### src/rtl/mem_port_arbiter_if.sv
// Bus bundle between the RV32I datapath ports, the arbiter and the shared memory port.
interface mem_port_arbiter_if;
  // Instruction-fetch port
  logic        inst_read;
  logic [31:0] inst_addr;
  logic        inst_resp;
  logic [31:0] inst_rdata;

  // Data (load/store) port
  logic        data_read;
  logic        data_write;
  logic [3:0]  data_mbe;
  logic [31:0] data_addr;
  logic [31:0] data_wdata;
  logic        data_resp;
  logic [31:0] data_rdata;

  // Shared memory port
  logic        mem_read;
  logic        mem_write;
  logic [3:0]  mem_mbe;
  logic [31:0] mem_addr;
  logic [31:0] mem_wdata;
  logic        mem_resp;
  logic [31:0] mem_rdata;

  // Arbiter view
  modport slave (
    input  inst_read, inst_addr,
    input  data_read, data_write, data_mbe, data_addr, data_wdata,
    input  mem_resp, mem_rdata,
    output inst_resp, inst_rdata,
    output data_resp, data_rdata,
    output mem_read, mem_write, mem_mbe, mem_addr, mem_wdata
  );

  // Environment view: upstream requesters plus the memory
  modport master (
    output inst_read, inst_addr,
    output data_read, data_write, data_mbe, data_addr, data_wdata,
    output mem_resp, mem_rdata,
    input  inst_resp, inst_rdata,
    input  data_resp, data_rdata,
    input  mem_read, mem_write, mem_mbe, mem_addr, mem_wdata
  );
endinterface

### src/rtl/mem_port_arbiter.sv
// Merges instruction-fetch and data ports onto one word-wide memory port.
// Data has priority; a starvation counter forces a fetch grant after
// STARVE_LIMIT consecutive data grants taken while a fetch was waiting.
module mem_port_arbiter #(
  parameter int unsigned STARVE_LIMIT = 4,
  parameter int unsigned CNT_W        = 4
) (
  input logic               clk,
  input logic               rst,
  mem_port_arbiter_if.slave bus
);

  localparam logic [CNT_W-1:0] LIMIT = CNT_W'(STARVE_LIMIT);

  typedef enum logic [1:0] {
    IDLE    = 2'd0,
    SERVE_I = 2'd1,
    SERVE_D = 2'd2
  } state_t;

  state_t           state;
  logic [CNT_W-1:0] starve_cnt;
  logic             d_req;
  logic             i_req;
  logic             grant_i;
  logic             grant_d;

  // Arbitration terms, only acted upon while IDLE
  assign d_req   = bus.data_read | bus.data_write;
  assign i_req   = bus.inst_read;
  assign grant_i = i_req & (~d_req | (starve_cnt >= LIMIT));
  assign grant_d = d_req & ~grant_i;

  // Completion pulses are gated by the port currently being served
  assign bus.inst_resp  = (state == SERVE_I) & bus.mem_resp;
  assign bus.data_resp  = (state == SERVE_D) & bus.mem_resp;
  assign bus.inst_rdata = bus.mem_rdata;
  assign bus.data_rdata = bus.mem_rdata;

  // Arbiter FSM: grant capture, hold until mem_resp, starvation tracking
  always_ff @(posedge clk) begin
    if (!rst) begin
      state         <= IDLE;
      starve_cnt    <= '0;
      bus.mem_read  <= 1'b0;
      bus.mem_write <= 1'b0;
      bus.mem_mbe   <= '0;
      bus.mem_addr  <= '0;
      bus.mem_wdata <= '0;
    end else begin
      case (state)
        IDLE: begin
          if (!bus.inst_read) begin
            starve_cnt <= '0;
          end
          if (grant_i) begin
            state         <= SERVE_I;
            bus.mem_read  <= 1'b1;
            bus.mem_write <= 1'b0;
            bus.mem_mbe   <= 4'b1111;
            bus.mem_addr  <= bus.inst_addr;
            bus.mem_wdata <= '0;
          end else if (grant_d) begin
            // A store wins when both read and write are requested
            state         <= SERVE_D;
            bus.mem_read  <= bus.data_read & ~bus.data_write;
            bus.mem_write <= bus.data_write;
            bus.mem_mbe   <= bus.data_mbe;
            bus.mem_addr  <= bus.data_addr;
            bus.mem_wdata <= bus.data_wdata;
          end
        end
        SERVE_I: begin
          if (bus.mem_resp) begin
            state         <= IDLE;
            bus.mem_read  <= 1'b0;
            bus.mem_write <= 1'b0;
            starve_cnt    <= '0;
          end
        end
        SERVE_D: begin
          if (bus.mem_resp) begin
            state         <= IDLE;
            bus.mem_read  <= 1'b0;
            bus.mem_write <= 1'b0;
            if (bus.inst_read && (starve_cnt < LIMIT)) begin
              starve_cnt <= starve_cnt + CNT_W'(1);
            end
          end
        end
        default: begin
          state <= IDLE;
        end
      endcase
    end
  end

endmodule

### src/flat_wrapper.sv
// flat-port wrapper written by rule: the top's interface ports become plain ports
module mem_port_arbiter_flat 
#(
  parameter int unsigned STARVE_LIMIT = 4,
  parameter int unsigned CNT_W        = 4
)
  (clk, rst, bus_inst_read, bus_inst_addr, bus_data_read, bus_data_write, bus_data_mbe, bus_data_addr, bus_data_wdata, bus_mem_resp, bus_mem_rdata, bus_inst_resp, bus_inst_rdata, bus_data_resp, bus_data_rdata, bus_mem_read, bus_mem_write, bus_mem_mbe, bus_mem_addr, bus_mem_wdata);
  mem_port_arbiter_if bus_i ();
  input logic clk;
  input logic rst;
  input wire logic [$bits(bus_i.inst_read)-1:0] bus_inst_read;
  input wire logic [$bits(bus_i.inst_addr)-1:0] bus_inst_addr;
  input wire logic [$bits(bus_i.data_read)-1:0] bus_data_read;
  input wire logic [$bits(bus_i.data_write)-1:0] bus_data_write;
  input wire logic [$bits(bus_i.data_mbe)-1:0] bus_data_mbe;
  input wire logic [$bits(bus_i.data_addr)-1:0] bus_data_addr;
  input wire logic [$bits(bus_i.data_wdata)-1:0] bus_data_wdata;
  input wire logic [$bits(bus_i.mem_resp)-1:0] bus_mem_resp;
  input wire logic [$bits(bus_i.mem_rdata)-1:0] bus_mem_rdata;
  output wire logic [$bits(bus_i.inst_resp)-1:0] bus_inst_resp;
  output wire logic [$bits(bus_i.inst_rdata)-1:0] bus_inst_rdata;
  output wire logic [$bits(bus_i.data_resp)-1:0] bus_data_resp;
  output wire logic [$bits(bus_i.data_rdata)-1:0] bus_data_rdata;
  output wire logic [$bits(bus_i.mem_read)-1:0] bus_mem_read;
  output wire logic [$bits(bus_i.mem_write)-1:0] bus_mem_write;
  output wire logic [$bits(bus_i.mem_mbe)-1:0] bus_mem_mbe;
  output wire logic [$bits(bus_i.mem_addr)-1:0] bus_mem_addr;
  output wire logic [$bits(bus_i.mem_wdata)-1:0] bus_mem_wdata;
  assign bus_i.inst_read = bus_inst_read;
  assign bus_i.inst_addr = bus_inst_addr;
  assign bus_i.data_read = bus_data_read;
  assign bus_i.data_write = bus_data_write;
  assign bus_i.data_mbe = bus_data_mbe;
  assign bus_i.data_addr = bus_data_addr;
  assign bus_i.data_wdata = bus_data_wdata;
  assign bus_i.mem_resp = bus_mem_resp;
  assign bus_i.mem_rdata = bus_mem_rdata;
  assign bus_inst_resp = bus_i.inst_resp;
  assign bus_inst_rdata = bus_i.inst_rdata;
  assign bus_data_resp = bus_i.data_resp;
  assign bus_data_rdata = bus_i.data_rdata;
  assign bus_mem_read = bus_i.mem_read;
  assign bus_mem_write = bus_i.mem_write;
  assign bus_mem_mbe = bus_i.mem_mbe;
  assign bus_mem_addr = bus_i.mem_addr;
  assign bus_mem_wdata = bus_i.mem_wdata;
  mem_port_arbiter #(.STARVE_LIMIT(STARVE_LIMIT), .CNT_W(CNT_W)) u_core (.clk(clk), .rst(rst), .bus(bus_i));
endmodule
### config.mk
export PLATFORM = asap7
export DESIGN_NAME = mem_port_arbiter_flat
export DESIGN_NICKNAME = d
export VERILOG_FILES = /design/src/rtl/mem_port_arbiter_if.sv /design/src/rtl/mem_port_arbiter.sv /design/src/flat_wrapper.sv
export SDC_FILE = /design/constraint.sdc
export NUM_CORES = 1
export LEC_CHECK = 0
export BUFFER_PORTS_ARGS = -buffer_cell BUFx4_ASAP7_75t_R
export CORE_ASPECT_RATIO = 0.9
export CORE_MARGIN = 0.75
export CORE_UTILIZATION = 45
export CORNER = WC
export DETAILED_ROUTE_END_ITERATION = 16
export GPL_ROUTABILITY_DRIVEN = 0
export PLACE_DENSITY_LB_ADDON = 0.08
export SLEW_MARGIN = 20
export SYNTH_ARGS = -nofsm -noshare
export SYNTH_HDL_FRONTEND = slang
export SYNTH_SLANG_ARGS = --single-unit
### constraint.sdc
# times in ps, capacitances in fF
create_clock -name clk -period 420 [get_ports clk]
set_input_delay 84 -clock clk [delete_from_list [all_inputs] [get_ports clk]]
set_output_delay 84 -clock clk [all_outputs]
set_load 1 [all_outputs]
==> summary.md, run 1 <==
| Metric | Value |
|---|---|
| CP Cell Sequence | `BUFx2, AND2x4, AND2x2, BUFx6f, NAND2x1, OA21x2` |
| Largest area contributor in the netlist | `DFFHQNx1` |
| Type of origin of the critical path | `flip-flop` |
| Row count | `39` |
| Final hold viol count | `0` |
| Initial DRC count | `38` |
| Clk Latency, worst-skew pair | `92 ps` |
| Simple-gate share of the synthesized area | `14.3%` |
| Die Span Y | `12.2 µm` |
| Root buffer cell | `BUFx4` |
| M3 wire len | `495 µm` |
| Clock tree from TritonCTS | `done` |
| Total power | `~0.00046 W` |
| Layout Utilization | `58.8%` |
| R2r endpoint | `u_core.bus.mem_mbe[1]` |
| Commonest non-fill, non-tap cells in the layout | `BUFx4, INVx1, OA21x2, DFFHQNx1, AND2x2` |
| Num Clock Sinks | `76` |
| Crit end category | `flip-flop` |
| Fmax | `2.48 GHz` |
| R2R setup slack | `17 ps` |
| Minimum clock period | `403 ps` |
| Power density cells | `between 6000 and 7000 nW/µm²` |
| Post-route setup TNS | `0 ps` |
| Initial core utilization | `45.9%` |
| Worst r2r src | `u_core.state[1]` |
| Antenna Nets Post-Route | `0` |
| Post-DR vias/cell | `6.24` |
| WL M4 | `140 µm` |
| Vias in the first global route | `~4.4k` |
| Share of cells above drive strength 1 | `60.1%` |
| WL/cell | `1.71 µm` |
| Core Footprint | `125 µm²` |
| Wl on M2 | `about 440 µm` |
| Total routed wirelength | `1150 µm` |
| Mapped cell area | `57.2 µm²` |
| Hold WC Path Type | `in -> reg` |
| Hold endpoint | `u_core.bus.mem_mbe[0]` |
| RSZ-0062 raised after global routing | `false` |
| Synth cell types | `25` |
| Die Area | `163 µm²` |
| CTS buffer count | `9` |
| Fin nets | `730` |
| Largest net degree at the start of global routing | `just under 80` |
| Top cell type's share of synthesized area | `38.7%` |
| Hpwl dp | `841 µm` |
| Area contributors post-synth | `DFFHQNx1, OA21x2, BUFx2` |
| Outcome | `finished, final reports clean` |
| CTS clk-pin slew, worst paths | `37 ps` |
| Leading cell type in the layout, fill and taps excluded | `BUFx4` |
| First-pass GRT wire length | `1870 µm` |
| Port buffer count | `between 150 and 200` |
| #FFs+latches synth | `76` |
| Worst slew pin tran | `206 ps` |
| CTS Hold Bufs | `0` |
| Post-route clock skew | `5.54 ps` |
| Pleak | `just over 1000 nW` |
| Compound-Gate Fraction of Synth Area | `27.9%` |
| Slowest-stage cell, CP | `DFFHQNx2` |
| Worst hold stages | `2` |
| Syn Inst Count | `491` |
| Via count | `4,210` |
| Top routing layer in use | `M6` |
| First-pass DRT Iterations | `2` |
| # diodes | `0` |
| Final period util | `96.0%` |
| Reg2Reg Depth | `6` |
| Synthesized-area fraction occupied by adder cells | `0%` |
| Overall Global Routing Usage | `8.86%` |
| Htree depth | `3` |
| Post-synthesis xor/xnor area fraction | `0%` |
| DR DRC count | `0` |
| Slowest cell delay on critical path | `111 ps` |
| Layout area overhead | `28.1%` |
| Final WS setup | `around 17 ps` |
| Die X-Extent | `13.4 µm` |
| Final Slew Violations | `0` |
| Slew headroom | `a little over a third` |
| Max Cap Violations | `0` |
| Critical Path AT | `476 ps` |
| Top Ports | `roughly 270` |
| Net Count, Synth | `629` |
| GR Overflow Total | `0` |
| Max clock buf depth | `2` |
| Ys Warns | `1` |
| Hold path startpoint | `bus_data_mbe[0]` |
| Worst EP required | `493 ps` |
| Crit path kind | `reg -> reg` |
| Maximum vdd drop | `2350 µV` |
| Final setup vio count | `0` |
| Pre-CTS WS | `28.2 ps` |
| Largest family of logic cells by synthesized area | `compound AO/OA/AOI/OAI gates` |
| Sequential share of the synthesized area | `38.7%` |
| Mapped Avg Cell Area | `0.116 µm²` |
| Crit path max fanout | `37` |
| Min Hold Slack | `about 36 ps` |
==> routing by layer <==
layer	vias to the layer above	GRT usage (%)
M5	12	3.54
M1	1708	-
M2	2032	17.2
M7	-	0
M3	278	17.0
M6	0	0.156
M4	180	5.91
==> registers in the layout (all words and copies together) (netlist names) <==
register and flops:
u_core.bus.mem_mbe 4, u_core.bus.mem_read 1, u_core.bus.mem_addr 32, u_core.starve_cnt 4, u_core.bus.mem_wdata 32, u_core.bus.mem_write 1, u_core.state 2
==> how the worst max path moves through the flow <==
| stage | start | end | slack [ps] | depth (start not counted) |
|---|---|---|---|---|
| after global routing | u_core.state[1] | u_core.bus.mem_mbe[1] | 5 | 6 |
| after global placement | bus_inst_read | u_core.bus.mem_mbe[0] | 35 | 6 |
| after detailed placement | bus_inst_read | u_core.bus.mem_mbe[1] | 28 | 6 |
| after floorplan | u_core.state[1] | u_core.bus.mem_mbe[0] | 75 | 7 |
| after CTS | u_core.state[0] | bus_inst_resp | 4 | 3 |
| final | u_core.state[1] | u_core.bus.mem_mbe[1] | 17 | 6 |
==> report_power, final <==
part | switching, W | total (W) | leakage (nW) | internal, W
registers | 0.00000492 | 0.000199 | 213 | 0.000194
clock network | 0.0000588 | 0.000122 | 35.8 | 0.0000635
logic | 0.0000523 | 0.000140 | 786 | 0.0000869
total | 0.000116 | 0.000461 | 1030 | 0.000344
==> critical path, delay by kind of cell, from the launching register on <==
family                 cells  cell delay [ps]
AND/OR/NAND/NOR            3              124
flip-flops                 1              111
buffers and inverters      2               96
AO/OA/AOI/OAI              1               42
==> cells by family (layout without fill, tap and decap cells) <==
family	count (synthesis)	after routing
compound gates	149	149
buf+inv	175	281
flops	76	76
simple gates	91	91
==> Yosys cell counts <==
library cell	instances
NAND2x1	4
AND3x2	1
DFFHQNx1	76
OR4x1	1
AO21x1	33
INVx3	1
OA21x2	75
BUFx4f	1
OA211x2	2
BUFx2	86
AO33x2	1
BUFx3	8
NAND2x2	1
AOI211x1	2
AND2x2	69
OR3x1	1
NOR2x1	4
INVx1	76
BUFx6f	3
AO22x1	32
AO32x1	2
AND4x1	1
AND3x1	7
OAI21x1	2
AND2x4	2
==> timing repair <==
| action | in CTS | in global routing |
|---|---|---|
| setup buffers | 4 | 1 |
| endpoints found under the setup margin | 2 | 1 |
| gates cloned | 0 | 0 |
| gates resized for setup | 4 | 0 |
==> layout make-up <==
class | instances | area, µm²
Clock buffer | 12 | 1.68
Clock inverter | 4 | 0.321
Fill cell | 677 | 51.3
Inverter | 77 | 3.40
Multi-Input combinational cell | 240 | 24.2
Sequential cell | 76 | 22.2
Tap cell | 78 | 2.27
Timing Repair Buffer | 188 | 19.2
==> stage by stage <==
stage,cell area (µm²),instances
finish,73.2,675
global route,73.2,675
CTS,73.2,674
detailed placement,70.7,654
global placement,70.7,654
floorplan,57.2,491
(Power assumes the default switching activity.)
==> run 2, diff against run 1 <==
- ABC_AREA: unset -> 1
- CORE_UTILIZATION: 45 -> 47
==> summary.md, run 2 <==
| Metric | Value |
|---|---|
| Final Cell Area | `80.5 µm² (+9.8%)` |
| Share of cells above drive strength 1 | `34.5% (-26 points)` |
| Final Slew Violations | `0 (unchanged)` |
| Largest net degree at the start of global routing | `37 (-53%)` |
| Top cell type's share of synthesized area | `34.6% (-4.2 points)` |
| Post-synth ARST share | `0% (unchanged)` |
| First-pass DRT Iterations | `4 (+2)` |
| Ys Warns | `1 (unchanged)` |
| Top Ports | `274 (unchanged)` |
| Commonest non-fill, non-tap cells in the layout | `BUFx4, AOI21x1, INVx1` |
| CP Cell Sequence | `BUFx6f, NAND2x2, NOR2x1, BUFx4` |
| RSZ-0062 raised after global routing | `false` |
| GR Overflow Total | `0 (unchanged)` |
| Type of origin of the critical path | `flip-flop` |
| Root buffer cell | `BUFx4` |
| Max clock buf depth | `2 (unchanged)` |
| Largest area contributor in the netlist | `DFFHQNx1` |
| Layout area overhead | `25.6%` |
| Die Span Y | `12.6 µm (+3.1%)` |
| Worst EP required | `336 ps (-157 ps)` |
| Vias in the first global route | `4,769 (+9.2%)` |
| #FFs+latches synth | `76 (unchanged)` |
| Antenna Nets Post-Route | `0 (unchanged)` |
| WL M4 | `155 µm (+11%)` |
| First-pass GRT wire length | `2160 µm (+15%)` |
| Wl on M2 | `505 µm (+16%)` |
| Leading cell type in the layout, fill and taps excluded | `BUFx4` |
| Post-route clock skew | `6.15 ps (+0.615 ps)` |
| Initial DRC count | `64 (+68%)` |
| Final hold viol count | `0 (unchanged)` |
| Critical Path AT | `318 ps (-158 ps)` |
| Final setup vio count | `0 (unchanged)` |
| Outcome | `finished, final reports clean` |
| CTS buffer count | `9 (unchanged)` |
| Overall Global Routing Usage | `9.49% (+0.63 points)` |
| Slew headroom | `43.7% (+8.0 points)` |
| Slowest cell delay on critical path | `91 ps (-20 ps)` |
| Mapped cell area | `64.1 µm² (+12%)` |
| Power density cells | `6470 nW/µm² (+2.8%)` |
| Crit path kind | `reg -> out` |
| Fin nets | `798 (+9.3%)` |
| Placed cell areas | `78.2 µm² (+11%)` |
| Sequential share of the synthesized area | `34.6% (-4.2 points)` |
| Pleak | `1010 nW (-2.6%)` |
| Biggest regs | `u_core.bus.mem_addr x32, u_core.bus.mem_wdata x32` |
| Minimum clock period | `402 ps (-0.832 ps)` |
| Post-DR vias/cell | `6.37 (+2.2%)` |
| Total routed wirelength | `1320 µm (+14%)` |
| Core Footprint | `132 µm² (+6.3%)` |
| Worst slew pin tran | `180 ps (-25.5 ps)` |
| CTS Hold Bufs | `0 (unchanged)` |
| Top post-synthesis cells by count | `AOI21x1, INVx1, NAND2x1` |
| Initial core utilization | `48.4% (+2.5 points)` |
| Area contributors post-synth | `DFFHQNx1, AOI21x1, NAND2x1` |
| # diodes | `0 (unchanged)` |
| Most numerous cell in the Yosys netlist | `AOI21x1` |
| Net Count, Synth | `686 (+9.1%)` |
| Layout Utilization | `60.8% (+1.9 points)` |
| Fmax | `2.49 GHz (+0.21%)` |
| Num Clock Sinks | `76 (unchanged)` |
| Slowest-stage cell, CP | `DFFHQNx1` |
| Clock tree from TritonCTS | `done` |
| Max Cap Violations | `0 (unchanged)` |
| DR DRC count | `0 (unchanged)` |
| Ys flop type | `DFFHQNx1` |
| Post-route setup TNS | `0 ps (unchanged)` |
| Clk Latency, worst-skew pair | `93 ps (about the same)` |
| Syn Inst Count | `548 (+12%)` |
| Hpwl dp | `1010 µm (+20%)` |
| Crit end category | `primary output` |
| Die X-Extent | `13.8 µm (+3.2%)` |
| Synth cell types | `23 (-8.0%)` |
| WL/cell | `1.77 µm (+3.6%)` |
| Maximum vdd drop | `2440 µV (+4.0%)` |
| Mapped Avg Cell Area | `0.117 µm² (+0.36%)` |
| M3 wire len | `562 µm (+14%)` |
| CTS clk-pin slew, worst paths | `37 ps (about the same)` |
| Hold WC Path Type | `in -> reg` |
| Row count | `40 (+2.6%)` |
| Crit path max fanout | `5 (-86%)` |
| Port buffer count | `177 (unchanged)` |
| Htree depth | `3 (unchanged)` |
| Die Area | `174 µm² (+6.4%)` |
| Final period util | `95.8% (-0.20 points)` |
| Via count | `4,742 (+13%)` |
## run 2: cell types whose count changed in the layout (fill, tap and decap cells not counted), sizes merged, moves of 7 or more
cell | previous run | this run
AOI21 | 0 | 110
NAND2 | 5 | 80
OA21 | 75 | 1
AND2 | 71 | 1
AO21 | 33 | 68
AO22 | 32 | 0
BUF | 200 | 213
AND3 | 8 | 1
## run 2: cell families (layout without fill, tap and decap cells)
group	count (synthesis)	in the layout	share of synthesized area [%]
buf+inv	183	299	19.3
compound gates	188	188	31.2
simple gates	99	99	14.4
flops	76	76	34.6
xor+xnor	2	2	0.501
## run 2: report_power, final
part           switching, W  internal [W]  total (W)
registers         0.0000126      0.000204   0.000217
logic             0.0000893     0.0000956   0.000186
clock network     0.0000586     0.0000593   0.000118
total              0.000161      0.000359   0.000521
## run 2: final cells by class
| type | count | area, µm² |
|---|---|---|
| tap | 80 | 2.33 |
| timing repair buffer | 200 | 20.7 |
| fill | 722 | 51.9 |
| clock inverter | 2 | 0.175 |
| sequential | 76 | 22.2 |
| multi-input combinational | 289 | 29.6 |
| inverter | 84 | 3.82 |
| clock buffer | 13 | 1.66 |
## run 2: timing repair
item,4_1_cts,5_1_grt
gates resized for setup,4,1
setup buffers,2,2
endpoints found under the setup margin,2,2
## run 2: per-layer routing
metal	share of wire [%]	GRT usage, %	up-vias
M1	-	-	1886
M6	0.46	0.507	0
M3	43	16.5	291
M5	6.5	3.81	40
M2	38	20.8	2364
M7	0	0	-
M4	12	5.63	161
## run 2: critical path, delay by kind of cell (launching register included)
| kind | cells | cell delay [ps] |
|---|---|---|
| buffers and inverters | 2 | 81 |
| flip-flops | 1 | 91 |
| AND/OR/NAND/NOR | 2 | 52 |
## run 2: per-stage QoR
| stage | setup slack [ps] | cells | power [W] | hold slack [ps] |
|---|---|---|---|---|
| 3_3_place_gp | 26.1 | 725 | 0.000408 | 90.7 |
| 4_1_cts | 5.83 | 742 | 0.000524 | 28.0 |
| 6_report | 17.7 | 744 | 0.000521 | 30.9 |
| 2_1_floorplan | 69.7 | 548 | 0.000350 | 88.5 |
| 3_5_place_dp | 21.4 | 725 | 0.000409 | 91.4 |
| 5_1_grt | 2.63 | 744 | 0.000540 | 23.0 |
## run 2: path summary, 6_finish.rpt
path / from / endpoint / slack (ps) / depth (start not counted)
max reg2reg: u_core.starve_cnt[2] / u_core.bus.mem_wdata[16] / 22 / 8
max: u_core.state[0] / bus_data_resp / 18 / 4
min reg2reg: u_core.starve_cnt[3] / u_core.starve_cnt[3] / 92 / 1
min: bus_data_addr[8] / u_core.bus.mem_addr[8] / 31 / 3
==> run 3, diff against run 2 <==
- BUFFER_PORTS_ARGS: -buffer_cell BUFx4_ASAP7_75t_R -> unset
- CELL_PAD_IN_SITES_DETAIL_PLACEMENT: unset -> 1
- CELL_PAD_IN_SITES_GLOBAL_PLACEMENT: unset -> 1
- CORE_UTILIZATION: 47 -> 46
- DONT_BUFFER_PORTS: unset -> 1
==> summary.md, run 3 (same netlist as run 2, synthesis figures left out) <==
| Metric | Value |
|---|---|
| Share of cells above drive strength 1 | `26.2% (-8.3 points)` |
| Total routed wirelength | `1400 µm (+6.2%)` |
| Type of origin of the critical path | `flip-flop` |
| DR DRC count | `0 (unchanged)` |
| Layout Utilization | `51.0% (-9.7 points)` |
| Root buffer cell | `BUFx4` |
| Port buffer count | `0 (-100%)` |
| Area of the multi-input gates | `29.6 µm² (unchanged)` |
| Pleak | `761 nW (-24%)` |
| Commonest non-fill, non-tap cells in the layout | `AOI21x1, BUFx2, INVx1` |
| GR Overflow Total | `0 (unchanged)` |
| Clock tree from TritonCTS | `done` |
| Core Footprint | `137 µm² (+3.9%)` |
| Overall Global Routing Usage | `9.77% (+0.29 points)` |
| Max Cap Violations | `0 (unchanged)` |
| CTS clk-pin slew, worst paths | `35 ps (-2 ps)` |
| Slowest-stage cell, CP | `DFFHQNx1` |
| Max clock buf depth | `2 (unchanged)` |
| Final hold viol count | `0 (unchanged)` |
| Reg2Reg Depth | `9 (+1)` |
| Slowest cell delay on critical path | `105 ps (+13 ps)` |
| Worst EP required | `511 ps (+175 ps)` |
| Minimum clock period | `405 ps (+2.85 ps)` |
| Worst slew pin tran | `173 ps (-7.52 ps)` |
| Die Span Y | `12.7 µm (+0.95%)` |
| # diodes | `0 (unchanged)` |
| Largest net degree at the start of global routing | `48 (+30%)` |
| Final-layout fill cell count | `985 (+36%)` |
| Worst hold stages | `3 (unchanged)` |
| Cell family contributing the most delay on the critical path | `buffers and inverters` |
| CTS buffer count | `9 (unchanged)` |
| Top Ports | `274 (unchanged)` |
| Fmax | `2.47 GHz (-0.70%)` |
| Crit path max fanout | `26 (+21)` |
| Antenna Nets Post-Route | `0 (unchanged)` |
| Hpwl dp | `969 µm (-4.1%)` |
| Maximum vdd drop | `2300 µV (-6.0%)` |
| R2R setup slack | `15 ps (-7 ps)` |
| Clk Latency, worst-skew pair | `94 ps (about the same)` |
| Post-route setup TNS | `0 ps (unchanged)` |
| Final Slew Violations | `0 (unchanged)` |
| Min Hold Slack | `12.2 ps (-18.7 ps)` |
| Row count | `41 (+2.5%)` |
| Storage cell area | `22.2 µm² (unchanged)` |
| Via count | `4,507 (-5.0%)` |
| Fin nets | `725 (-9.1%)` |
| Hold WC Path Type | `in -> reg` |
| Die X-Extent | `13.9 µm (+0.96%)` |
| Post-route clock skew | `5.68 ps (-0.476 ps)` |
| Critical path depth | `9 (+5)` |
| WL/cell | `2.08 µm (+17%)` |
| Slew headroom | `46.0% (+2.4 points)` |
| Crit end category | `flip-flop` |
| CP Cell Sequence | `NAND2x2, INVx1, NAND2x1, NAND2x1, BUFx3, BUFx10, AOI21x1, AOI21x1, BUFx2` |
| Power density cells | `7100 nW/µm² (+9.8%)` |
| First-pass DRT Iterations | `2 (-2)` |
| Initial DRC count | `42 (-34%)` |
| Post-DR vias/cell | `6.70 (+5.1%)` |
| Final setup vio count | `0 (unchanged)` |
| Final WS setup | `14.8 ps (-2.85 ps)` |
| Layout area overhead | `9.53%` |
| Vias in the first global route | `4,591 (-3.7%)` |
| Final period util | `96.5% (+0.68 points)` |
| First-pass GRT wire length | `2220 µm (+3.0%)` |
| Total power | `0.000498 W (-4.3%)` |
| Die Area | `177 µm² (+1.9%)` |
| Worst Path Buf+Inv | `4 (+2)` |
| Critical Path AT | `496 ps (+178 ps)` |
| Num Clock Sinks | `76 (unchanged)` |
| Crit path kind | `reg -> reg` |
| Biggest regs | `u_core.bus.mem_addr x32, u_core.bus.mem_wdata x32` |
| Pre-CTS WS | `31.5 ps (+10.1 ps)` |
| Initial core utilization | `46.6% (-1.8 points)` |
| Outcome | `finished, final reports clean` |
| Htree depth | `3 (unchanged)` |
## run 3: cell types whose count changed in the layout (fill, tap and decap cells not counted), sizes merged
cell | before | now
BUF | 213 | 140
## run 3: timing repair
action,in CTS,in global routing
setup endpoints to repair,2,33
hold buffers,102,0
setup buffers,1,4
hold endpoints to repair,71,0
resized for setup,2,4
pin swaps,0,0
## run 3: worst min-delay path, cell delays in order
cell,delay (ps)
AOI21x1,13
NAND2x1,17
AOI21x1,14
## run 3: stage by stage
stage          instance area, µm²  cells
2_1_floorplan                64.1    548
3_3_place_gp                 60.1    551
3_5_place_dp                 60.1    551
4_1_cts                      69.8    669
5_1_grt                      70.2    673
6_report                     70.2    673
## run 3: worst paths after layout
check                                          start                       to
worst min-delay path                   bus_inst_read     u_core.bus.mem_write
worst max register to register  u_core.starve_cnt[2]  u_core.bus.mem_addr[27]
worst min register to register  u_core.starve_cnt[3]     u_core.starve_cnt[3]
worst max-delay path            u_core.starve_cnt[2]  u_core.bus.mem_addr[27]
## run 3: area by class of cell
type | instances | area share [%]
timing repair buffer | 127 | 14.5
tap | 82 | 3.41
clock inverter | 2 | 0.208
clock buffer | 13 | 2.76
multi-input combinational | 289 | 42.2
sequential | 76 | 31.6
inverter | 84 | 5.42
## run 3: power by group
group	internal (W)	switching, W	leakage (nW)
clock	0.0000726	0.0000591	38.7
sequential	0.000204	0.0000135	216
combinational	0.0000630	0.0000853	507
## run 3: per-layer routing
layer | up-vias | routed length, µm | share of wire, % | track usage (%)
M5 | 32 | 102 | 7.3 | 4.37
M4 | 174 | 135 | 9.7 | 4.61
M6 | 0 | 7 | 0.50 | 0.644
M3 | 271 | 642 | 46 | 19.2
M2 | 2290 | 511 | 37 | 19.5
M7 | - | 0 | 0 | 0
M1 | 1740 | - | - | -
